**config.mk**
```make
export PLATFORM = ihp-sg13g2
export DESIGN_NAME = name_decoder
export DESIGN_NICKNAME = d
export VERILOG_FILES = /design/src/rtl/name_pkg.sv /design/src/rtl/name_rom.sv /design/src/rtl/name_decoder.sv
export SDC_FILE = /design/constraint.sdc
export NUM_CORES = 1
export LEC_CHECK = 0
export BUFFER_PORTS_ARGS = -buffer_cell sg13g2_buf_2
export CAP_MARGIN = 20
export CORE_MARGIN = 22
export CORE_UTILIZATION = 49
export DETAILED_ROUTE_END_ITERATION = 6
export GPL_TIMING_DRIVEN = 0
export PLACE_DENSITY_LB_ADDON = 0.15
export SETUP_SLACK_MARGIN = 0.5
export SYNTH_ARGS = -nofsm -noshare
export SYNTH_HDL_FRONTEND = slang
export SYNTH_SLANG_ARGS = --single-unit
```
**constraint.sdc**
```tcl
create_clock -name CLK -period 1.5 [get_ports CLK]
set_input_delay 0.15 -clock CLK [delete_from_list [all_inputs] [get_ports CLK]]
set_output_delay 0.15 -clock CLK [all_outputs]
set_load 0.01 [all_outputs]
```
**src/rtl/name_pkg.sv**
```systemverilog
// Shared constants for the name sequence checker: the expected character table,
// the restart character and the one-hot ring encodings used on restart.
package name_pkg;

  localparam int NAME_LEN = 18;
  localparam int CHAR_W   = 7;
  localparam int IDX_W    = 5;

  // Entry 0 is the leftmost element, so NAME_TABLE[i] is character i of "Ramandeep Chumber ".
  localparam logic [0:NAME_LEN-1][CHAR_W-1:0] NAME_TABLE = {
    7'h52, 7'h61, 7'h6D, 7'h61, 7'h6E, 7'h64,
    7'h65, 7'h65, 7'h70, 7'h20, 7'h43, 7'h68,
    7'h75, 7'h6D, 7'h62, 7'h65, 7'h72, 7'h20
  };

  localparam logic [CHAR_W-1:0] CHAR_R = 7'h52;

  localparam logic [IDX_W-1:0] LAST_IDX = IDX_W'(NAME_LEN - 1);

  function automatic logic [0:NAME_LEN-1] onehot_pos(input logic [IDX_W-1:0] i);
    logic [0:NAME_LEN-1] v;
    v = '0;
    for (int k = 0; k < NAME_LEN; k++) begin
      if (i == IDX_W'(k)) v[k] = 1'b1;
    end
    return v;
  endfunction

endpackage

```
**src/rtl/name_rom.sv**
```systemverilog
// Combinational lookup of the character expected at a given sequence position.
// Unused addresses return zero.
module name_rom
  import name_pkg::*;
(
  input  logic [IDX_W-1:0]  idx,
  output logic [CHAR_W-1:0] char_out
);

  always_comb begin
    char_out = '0;
    for (int i = 0; i < NAME_LEN; i++) begin
      if (idx == IDX_W'(i)) char_out = NAME_TABLE[i];
    end
  end

endmodule

```
**src/rtl/name_decoder.sv**
```systemverilog
// Checks an incoming character stream against the fixed name sequence, tracking the
// expected position as a one-hot ring and counting complete names.
module name_decoder
  import name_pkg::*;
#(
  parameter int CNT_W = 8
) (
  input  logic                CLK,
  input  logic                RST,
  input  logic [CHAR_W-1:0]   char_in,
  input  logic                char_valid,
  output logic [0:NAME_LEN-1] pos,
  output logic [IDX_W-1:0]    idx,
  output logic                match,
  output logic                err,
  output logic [CNT_W-1:0]    name_count
);

  logic [CHAR_W-1:0]   exp_char;
  logic [0:NAME_LEN-1] pos_next;
  logic [IDX_W-1:0]    idx_next;
  logic                match_next;
  logic                err_next;
  logic [CNT_W-1:0]    count_next;

  name_rom u_rom (
    .idx      (idx),
    .char_out (exp_char)
  );

  always_comb begin
    pos_next   = pos;
    idx_next   = idx;
    match_next = 1'b0;
    err_next   = 1'b0;
    count_next = name_count;
    if (char_valid) begin
      if (char_in == exp_char) begin
        if (idx == LAST_IDX) begin
          pos_next   = onehot_pos('0);
          idx_next   = '0;
          match_next = 1'b1;
          if (name_count != {CNT_W{1'b1}}) count_next = name_count + 1'b1;
        end else begin
          // Ring rotation: the token moves from position i to i+1.
          pos_next = {pos[NAME_LEN-1], pos[0:NAME_LEN-2]};
          idx_next = idx + 1'b1;
        end
      end else begin
        // Naive restart: only a fresh 'R' is treated as the start of a new name.
        err_next = 1'b1;
        if (char_in == CHAR_R) begin
          pos_next = onehot_pos(IDX_W'(1));
          idx_next = IDX_W'(1);
        end else begin
          pos_next = onehot_pos('0);
          idx_next = '0;
        end
      end
    end
  end

  always_ff @(posedge CLK or posedge RST) begin
    if (RST) begin
      pos        <= onehot_pos('0);
      idx        <= '0;
      match      <= 1'b0;
      err        <= 1'b0;
      name_count <= '0;
    end else begin
      pos        <= pos_next;
      idx        <= idx_next;
      match      <= match_next;
      err        <= err_next;
      name_count <= count_next;
    end
  end

endmodule

```
==> impl_metrics.json, run 1 <==
{
  "swShare": 0.150,
  "area_growth_pct": 36.2,
  "timing.fmax_mhz": 594,
  "setup_viol": 33,
  "slew-limit-headroom": 0.898,
  "io_pins": 43,
  "hold_viol_final": 0,
  "leakage_nw": 165,
  "power.density_nw_per_um2": 378,
  "core-area_um2": 6520,
  "skew_ps": 3.77,
  "drt-wirelength-per-cell_um": 26.2,
  "grt_pass1_wl_mm": 11.1,
  "crit_top_cell": "buf_16",
  "crit_buf_inv": 6,
  "status": "complete, but fails checks",
  "hold_path_class": "in -> reg",
  "synth-seq-cells": 33,
  "endpoint": "name_count[2]",
  "violations": "negative setup slack",
  "cp.required_ps": 1580,
  "routabilityCongestion": 0.490,
  "holdBufCountCts": 0,
  "h-tree-depth": 3,
  "vdd_drop_max_v": 0.00489,
  "wl_mm": 7.27,
  "reg2reg_to": "name_count[2]",
  "n_tap_cell": 0,
  "yosysWarningCount": 1,
  "drc": 0,
  "place_area_um2": 3860,
  "num_rows": 21,
  "path_max_fanout": 8,
  "fanout_violations": 0,
  "criticalPathCategory": "reg -> reg",
  "ys_seq_area_frac": 0.488,
  "worst_pin_slew_ps": 255,
  "vias": 1665,
  "cts_num_sinks": 33,
  "cp-start-kind": "flip-flop",
  "slowest_stage": "dfrbpq_2",
  "reg2regPathDepth": 13,
  "crit_path_end_kind": "flip-flop",
  "yosys-top-cells-area": "dfrbpq_1 (49%), a21o_1 (8.4%), nor2b_1 (6.0%)",
  "hpwlAfterDp_mm": 5.25,
  "cts_tree": "done",
  "first_pass_iters": 4,
  "cp-startpoint": "idx[2]",
  "maxSlewViolCount": 0,
  "combPwrFrac": 0.035,
  "final_cells": 278,
  "drt_iter0_markers": 82,
  "synth.avg_cell_area_um2": 17.9,
  "cts_root_buf": "buf_4",
  "setup_ws_ps": -183,
  "worst-path-stages": 13,
  "tns_ps": -3550,
  "drive_above_1_share": 0.371,
  "die_h_um": 126,
  "die_w_um": 126,
  "cts.clk_slew.worst_paths_ps": 40,
  "clk_latency_ps": 220,
  "nets": 283,
  "period_share": 1.12,
  "post-route-min-period_ps": 1680,
  "viasPerCell": 5.99,
  "start_util": 0.508,
  "cts.path.max_buffers": 2,
  "grt_use_total": 0.0639,
  "synth_fp_nets": 195,
  "grt_max_degree": 9,
  "io_buffers": 41,
  "cpPeakStageDelay_ps": 190,
  "p_int_w": 0.00145,
  "pwr-share-seq": 0.699,
  "r2r_slack_ps": -180,
  "fin_area_um2": 4510,
  "placed_cells": 242,
  "r2r-start": "idx[2]",
  "grt.overflow.total": 0,
  "syn_area_um2": 3310,
  "grt_pass1_vias": 1643,
  "cts_made_buffers": 9,
  "antenna_cells": 0,
  "antenna_left": 0,
  "crit_arrival_ps": 1760,
  "antenna_found_initial": 0,
  "p_sw_w": 0.000256,
  "drv_cap": 0,
  "synth_top_area_frac": 0.488,
  "yosysUniqueCellTypes": 32,
  "worstPathCellList": "buf_8, buf_4, or2_1, o21ai_1, a21oi_2, nor4_2, nand4_1, buf_4, buf_16, buf_16, buf_16, nor2_2, xor2_1",
  "dieArea_um2": 15900,
  "postSynthCellCount": 185,
  "yosysTopAreaCell": "dfrbpq_1",
  "rsz0062_at_grt": "true",
  "clkPwrFrac": 0.265,
  "cp_top_family": "buffers and inverters"
}
[power groups by stage]
stage / sequential, W / combinational (W) / clock [W]
finish: 0.00119 / 0.0000604 / 0.000452
global route: 0.00119 / 0.0000654 / 0.000510
CTS: 0.00119 / 0.0000594 / 0.000471
detailed placement: 0.00120 / 0.0000549 / 0
global placement: 0.00121 / 0.0000472 / 0
floorplan: 0.00121 / 0.0000295 / 0
[repair_timing]
action,CTS,global route
cloned,0,0
endpoints found under the hold margin,0,0
gates resized for setup,36,7
setup endpoints to repair,33,33
pin swaps,21,8
setup buffers,18,2
[cell usage in the layout (no fill, tap or decap), types with 6 or more instances in the layout]
cell type,synthesis,routed
nand2_1,13,12
buf_8,1,11
xor2_1,9,9
dfrbpq_1,33,28
buf_1,3,20
o21ai_1,9,9
inv_1,7,13
buf_2,2,46
nor2_2,4,6
nor2b_1,22,17
buf_4,4,15
a21o_1,22,22
[per-stage QoR]
stage | power [W] | hold slack (ps) | util | worst slack [ps]
floorplan | 0.00123 | 290 | - | 121
global route | 0.00176 | 202 | 0.692 | -272
CTS | 0.00172 | 186 | 0.684 | -141
finish | 0.00170 | 199 | 0.692 | -183
global placement | 0.00125 | 277 | 0.575 | -14.9
detailed placement | 0.00126 | 285 | 0.593 | -618
[sequential cells by signal, indices dropped and copies added, names as in the netlist]
| name | cells |
|---|---|
| err | 1 |
| pos | 18 |
| match | 1 |
| name_count | 8 |
| idx | 5 |
[worst register-to-register path: stages (launching register included)]
cell      delay, ps
dfrbpq_2        190
buf_8            70
buf_4            90
or2_1           110
o21ai_1         140
a21oi_2         100
nor4_2          110
nand4_1         170
buf_4           140
buf_16           80
buf_16           70
buf_16           70
nor2_2           60
xor2_1          140
[synth_stat cells]
cell,count
and2_1,3
a22oi_1,1
buf_1,3
mux2_1,5
nand2_1,13
and3_1,3
nor3_1,5
nor2b_1,22
nand3b_1,1
a21oi_1,4
nand4_1,4
dfrbpq_1,33
o21ai_1,9
nor2_2,4
buf_16,1
inv_1,7
nor2_1,5
xor2_1,9
a21o_1,22
or3_1,2
nand2b_1,2
nand3_1,5
buf_8,1
nor4_1,1
xnor2_1,4
or4_1,2
and4_1,2
buf_2,2
nor3_2,3
buf_4,4
or2_1,1
nor4_2,2
[metal layers]
layer	vias up	wire length [µm]	GRT usage
Metal2	762	4110	0.183
Metal1	847	-	-
Metal3	53	2810	0.0853
Metal4	3	331	0
Metal5	-	26	0
[cells by family after synthesis]
family	after synthesis	synth area share
buffers and inverters	18	0.0620
AO/OA/AOI/OAI	36	0.123
XOR/XNOR	13	0.0570
multiplexers	5	0.0274
flip-flops	33	0.488
AND/OR/NAND/NOR	80	0.242
[how the worst min path moves through the flow]
| stage | cells after the start | endpoint | startpoint |
|---|---|---|---|
| final | 3 | idx[1] | char_valid |
| after global routing | 3 | idx[1] | char_valid |
| after CTS | 3 | idx[1] | char_valid |
| after detailed placement | 1 | name_count[3] | name_count[3] |
| after global placement | 1 | name_count[3] | name_count[3] |
| after floorplan | 1 | name_count[3] | name_count[3] |
[final cells by class]
type / instances / area (µm²)
Buffer: 11 / 214
Timing Repair Buffer: 77 / 922
Sequential cell: 33 / 1630
Clock inverter: 7 / 38.1
Multi-Input combinational cell: 134 / 1540
Fill cell: 297 / 2010
Inverter: 7 / 39.9
Clock buffer: 9 / 131
(Power assumes the default switching activity.)
==> inputs of run 2 (changes only) <==
ABC_AREA = 1   (was default)
CORE_UTILIZATION = 50   (was 49)
==> run 2 against run 1 <==
Against the previous run:
- the run still ends with negative setup slack unresolved
- global-route usage hardly changed
- non-clock buffer count down 4
- register-to-register slack improved by 30 ps
- fmax up 1.8%
- setup slack gained 30 ps
- highest routed layer is now Metal4
==> impl_metrics.json, run 2 <==
{
  "synth-seq-cells": 33,
  "reg2reg_to": "pos[0]",
  "grt.overflow.total": 0,
  "slowest_stage": "dfrbpq_2",
  "synthTopCellsByCount": "nand2_1 (86), dfrbpq_1 (33), o21ai_1 (21)",
  "power.density_nw_per_um2": 384,
  "holdPathEnd": "idx[2]",
  "regMostFlops": "pos",
  "synth.avg_cell_area_um2": 13.8,
  "post-route-min-period_ps": 1650,
  "status": "complete, but fails checks",
  "path_max_fanout": 8,
  "drt_iter0_markers": 121,
  "r2r-start": "idx[2]",
  "cp-start-kind": "flip-flop",
  "cpPeakStageDelay_ps": 200,
  "grt_pass1_vias": 1817,
  "grt_pass1_wl_mm": 11.2,
  "pre_cts_ws_ps": -454,
  "area_growth_pct": 32.1,
  "h-tree-depth": 3,
  "holdBufCountCts": 0,
  "fanout_violations": 0,
  "hold_path_class": "in -> reg",
  "ys_seq_area_frac": 0.466,
  "rsz0062_at_grt": "true",
  "maxSlewViolCount": 0,
  "postSynthCellCount": 252,
  "reg2regPathDepth": 15,
  "antenna_cells": 0,
  "cts_tree": "done",
  "slew-limit-headroom": 0.876,
  "hold_viol_final": 0,
  "cts.clk_slew.worst_paths_ps": 40,
  "drc": 0,
  "viasPerCell": 5.41,
  "antenna_left": 0,
  "total_power_w": 0.00176,
  "drt-wirelength-per-cell_um": 21.6,
  "yosys-top-cells-area": "dfrbpq_1 (47%), nand2_1 (18%), o21ai_1 (5.5%)",
  "io_pins": 43,
  "mostFrequentLayoutCell": "nand2_1",
  "yosysUniqueCellTypes": 25,
  "cp.required_ps": 1590,
  "hpwlAfterDp_mm": 5.30,
  "io_buffers": 41,
  "cp_top_family": "simple AND/OR/NAND/NOR gates",
  "wl_mm": 7.40,
  "setup_viol": 31,
  "start_util": 0.526,
  "violations": "negative setup slack",
  "clk_latency_ps": 230,
  "vias": 1851,
  "top_regs": "pos x18, name_count x8, idx x5",
  "skew_ps": 3.71,
  "hp-start": "char_valid",
  "cts.path.max_buffers": 2,
  "antenna_found_initial": 0,
  "worstPathCellList": "buf_8, buf_16, nor3_2, buf_2, nand2_2, o21ai_1, nor2_2, nand3_1, nand3_1, nor2_2, buf_2, buf_2, buf_8, nand3_1, a21oi_1",
  "synth_fp_nets": 262,
  "syn_area_um2": 3470,
  "routabilityCongestion": 0.497,
  "vdd_drop_max_v": 0.00518,
  "synth_flop_cell": "dfrbpq_1",
  "crit_buf_inv": 6,
  "core-area_um2": 6590,
  "hold_depth": 3,
  "final_cells": 342,
  "grt_use_total": 0.0639,
  "worst_pin_slew_ps": 311,
  "dieArea_um2": 16200,
  "criticalPathCategory": "reg -> reg",
  "n_tap_cell": 0,
  "tns_ps": -3040,
  "leakage_nw": 157,
  "die_h_um": 127,
  "nets": 347,
  "die_w_um": 127,
  "period_share": 1.10,
  "yosysWarningCount": 1,
  "post-route-util": 0.694,
  "drv_cap": 0,
  "crit_arrival_ps": 1750,
  "final_cell_mix": "nand2_1 (79), buf_2 (45), dfrbpq_1 (28)",
  "setup_ws_ps": -153,
  "placed_cells": 307,
  "largest_reg_flops": 18,
  "first_pass_iters": 4,
  "yosysTopAreaCell": "dfrbpq_1",
  "crit_path_end_kind": "flip-flop",
  "r2r_slack_ps": -150,
  "timing.fmax_mhz": 605,
  "drive_above_1_share": 0.278,
  "cts_root_buf": "buf_4",
  "cts_made_buffers": 9,
  "yosysMostFrequentCell": "nand2_1",
  "num_rows": 21,
  "cts_num_sinks": 33,
  "n_fill_cell": 324,
  "synth_top_area_frac": 0.466,
  "grt_max_degree": 9
}
[run 2: cell types whose count changed after synthesis, moves of 5 or more]
cell / before / now
nor2b_1: 22 / 6
a21o_1: 22 / 0
o21ai_1: 9 / 21
nand2_1: 13 / 86
mux2_1: 5 / 0
nor2_1: 5 / 18
nand3_1: 5 / 17
xor2_1: 9 / 4
inv_1: 7 / 15
[run 2: worst reg2reg max path: stages, from the launching register on]
cell and delay (ps):
dfrbpq_2 200, buf_8 80, buf_16 70, nor3_2 140, buf_2 130, nand2_2 40
o21ai_1 60, nor2_2 70, nand3_1 50, nand3_1 90, nor2_2 120, buf_2 120
buf_2 90, buf_8 80, nand3_1 70, a21oi_1 100
[run 2: where the power goes]
group          internal [W]  switching [W]  total, W
registers           0.00119     0.00000419   0.00120
logic             0.0000410      0.0000603  0.000101
clock network      0.000233       0.000225  0.000459
[run 2: cell type report]
| cell class | count | area [µm²] | area share |
|---|---|---|---|
| Buffer | 10 | 152 | 0.0333 |
| Clock buffer | 9 | 131 | 0.0285 |
| Clock inverter | 7 | 38.1 | 0.00832 |
| Inverter | 17 | 109 | 0.0238 |
| Multi-Input combinational cell | 192 | 1690 | 0.369 |
| Sequential cell | 33 | 1630 | 0.355 |
| Timing Repair Buffer | 74 | 835 | 0.182 |
[run 2: cell families (layout without fill, tap and decap cells)]
kind of cell,count (synthesis),after routing,share of synthesized area
compound gates,29,29,0.0759
xor+xnor,10,10,0.0419
buf+inv,27,117,0.0592
flops,33,33,0.466
simple gates,153,153,0.357
[run 2: how the worst max path moves through the flow]
stage,to,depth (start not counted),start,slack [ps]
floorplan,pos[10],14,idx[3],150
global placement,pos[16],13,idx[1],-110
detailed placement,pos[8],16,idx[2],-450
CTS,name_count[0],16,idx[2],-140
global route,pos[1],16,idx[4],-260
finish,pos[0],15,idx[2],-150
[run 2: metrics by stage]
stage	hold slack, ps	cell area, µm²
global placement	285	3860
floorplan	275	3490
detailed placement	291	3960
global route	191	4580
CTS	188	4420
finish	185	4580
[run 2: per-layer routing]
| metal | routed length (µm) | GRT usage | vias to the layer above |
|---|---|---|---|
| Metal2 | 4190 | 0.169 | 818 |
| Metal4 | 143 | 0 | 0 |
| Metal1 | - | - | 1010 |
| Metal5 | 0 | 0 | - |
| Metal3 | 3060 | 0.0962 | 23 |
[run 2: timing repair]
item / CTS / global route
cloned: 0 / 0
resized for setup: 27 / 19
setup buffers: 10 / 9
setup endpoints to repair: 33 / 33
pin swaps: 8 / 12
==> inputs of run 3 (changes only) <==
SETUP_SLACK_MARGIN = 0.1   (was 0.5)
==> run 3 against run 2 <==
Against the previous run:
- the flow still finishes with violations (negative setup slack)
- via count grew 4.8%
- sequential power is essentially flat
- register-to-register slack hardly changed
- highest routed layer unchanged
- worst hold slack better by 35 ps
- largest power group unchanged
- total power about the same
- wire length up 3.2%
- clock-buffer cell count unchanged
==> impl_metrics.json, run 3 (same netlist as run 2, synthesis figures left out) <==
{
  "setup_ws_ps": -140,
  "criticalPathCategory": "reg -> reg",
  "crit_path_end_kind": "flip-flop",
  "drive_above_1_share": 0.277,
  "h-tree-depth": 3,
  "nets": 355,
  "worst_pin_slew_ps": 309,
  "reg2reg_to": "pos[2]",
  "skew_ps": 3.91,
  "dieArea_um2": 16200,
  "fanout_violations": 0,
  "hp-start": "char_valid",
  "worstPathCellList": "buf_8, buf_16, nor3_2, nand2_1, nand2_1, nor2_1, nand2_1, nand2_1, nand2_1, nand3_1, nor2_2, nand2_2, buf_1, buf_1, buf_2, buf_1, o21ai_1",
  "vias": 1940,
  "grt_use_total": 0.0639,
  "cts_num_sinks": 33,
  "timing.hold.ws_ps": 220,
  "rsz0062_at_grt": "true",
  "setup_viol": 31,
  "antenna_left": 0,
  "period_share": 1.09,
  "crit_arrival_ps": 1740,
  "timing.fmax_mhz": 610,
  "antenna_cells": 0,
  "endpoint": "pos[2]",
  "final_cell_mix": "nand2_1 (79), buf_2 (44), buf_1 (35)",
  "regMostFlops": "pos",
  "total_power_w": 0.00176,
  "slowest_stage": "dfrbpq_2",
  "leakage_nw": 155,
  "cts_tree": "done",
  "combPwrFrac": 0.058,
  "drc": 0,
  "n_tap_cell": 0,
  "clk_latency_ps": 230,
  "pwr-share-seq": 0.682,
  "final_cells": 350,
  "hold_viol_final": 0,
  "holdBufCountCts": 0,
  "drv_cap": 0,
  "drt-wirelength-per-cell_um": 21.8,
  "num_rows": 21,
  "start_util": 0.526,
  "cp-start-kind": "flip-flop",
  "antenna_found_initial": 0,
  "violations": "negative setup slack",
  "power.density_nw_per_um2": 378,
  "grt_use_metal2": 0.169,
  "cts.path.max_buffers": 2,
  "first_pass_iters": 6,
  "tns_ps": -1920,
  "r2r_slack_ps": -140,
  "top_regs": "pos x18, name_count x8, idx x5",
  "cp-startpoint": "idx[2]",
  "die_h_um": 127,
  "gr-max-usage-layer": "Metal2",
  "grt_pass1_wl_mm": 11.4,
  "maxSlewViolCount": 0,
  "swShare": 0.165,
  "area_growth_pct": 34.2,
  "p_sw_w": 0.000290,
  "io_buffers": 41,
  "hold_path_class": "in -> reg",
  "cts_made_buffers": 9,
  "grt.overflow.total": 0,
  "grt_util_metal3": 0.0960,
  "reg2regPathDepth": 17,
  "cpPeakStageDelay_ps": 200,
  "grtUsagemetal4": 0,
  "crit_top_cell": "nand2_1",
  "grt_pass1_vias": 1862,
  "slew-limit-headroom": 0.877,
  "cts.clk_slew.worst_paths_ps": 40,
  "r2r-start": "idx[2]",
  "path_max_fanout": 6,
  "p_int_w": 0.00147,
  "largest_reg_flops": 18,
  "clkPwrFrac": 0.260,
  "routabilityCongestion": 0.492,
  "viasPerCell": 5.54,
  "status": "complete, but fails checks",
  "die_w_um": 127,
  "cp.required_ps": 1600,
  "io_pins": 43,
  "wl_mm": 7.63,
  "cts_root_buf": "buf_4",
  "placed_cells": 306,
  "grt_max_degree": 9,
  "vdd_drop_max_v": 0.00494,
  "drt_iter0_markers": 114,
  "core-area_um2": 6590,
  "mostFrequentLayoutCell": "nand2_1",
  "hpwlAfterDp_mm": 5.30,
  "post-route-min-period_ps": 1640
}
-- run 3: stage by stage --
stage          area, µm²  worst slack (ps)  utilization
6_report            4650              -140        0.705
3_3_place_gp        3840              -131        0.582
4_1_cts             4460             -67.5        0.676
2_1_floorplan       3470               131            -
5_1_grt             4650              -274        0.705
3_5_place_dp        3930              -428        0.596
-- run 3: repair_timing --
action / 4_1_cts / 5_1_grt
setup buffers: 17 / 11
gates resized for setup: 32 / 21
setup endpoints to repair: 33 / 33
pin swaps: 15 / 16
-- run 3: worst min-delay path by stage --
stage,to,slack (ps),cells past startpoint
after detailed placement,pos[0],290,2
after floorplan,pos[0],270,2
after CTS,idx[2],190,3
final,idx[2],220,3
after global placement,pos[0],290,2
after global routing,idx[2],210,3
-- run 3: power groups by stage --
stage / clock network [W] / logic (W) / registers [W]
after global routing: 0.000501 / 0.000113 / 0.00120
after detailed placement: 0 / 0.0000901 / 0.00121
after CTS: 0.000464 / 0.0000977 / 0.00120
after global placement: 0 / 0.0000827 / 0.00121
final: 0.000458 / 0.000102 / 0.00120
after floorplan: 0 / 0.0000536 / 0.00121
-- run 3: layer usage --
| metal | vias up | routed length (µm) |
|---|---|---|
| Metal1 | 1028 | - |
| Metal2 | 853 | 4130 |
| Metal3 | 59 | 3200 |
| Metal4 | 0 | 302 |
| Metal5 | - | 0 |
-- run 3: critical path, delay by kind of cell, from the launching register on --
| family | cells | cell delay [ps] |
|---|---|---|
| compound gates | 1 | 80 |
| buf+inv | 6 | 440 |
| flops | 1 | 200 |
| simple gates | 10 | 780 |
-- run 3: layout make-up --
class,count,area (µm²)
fill,315,1940
sequential,33,1630
buffer,10,167
multi-input combinational,192,1700
clock inverter,7,38.1
clock buffer,9,131
inverter,17,103
timing repair buffer,82,884
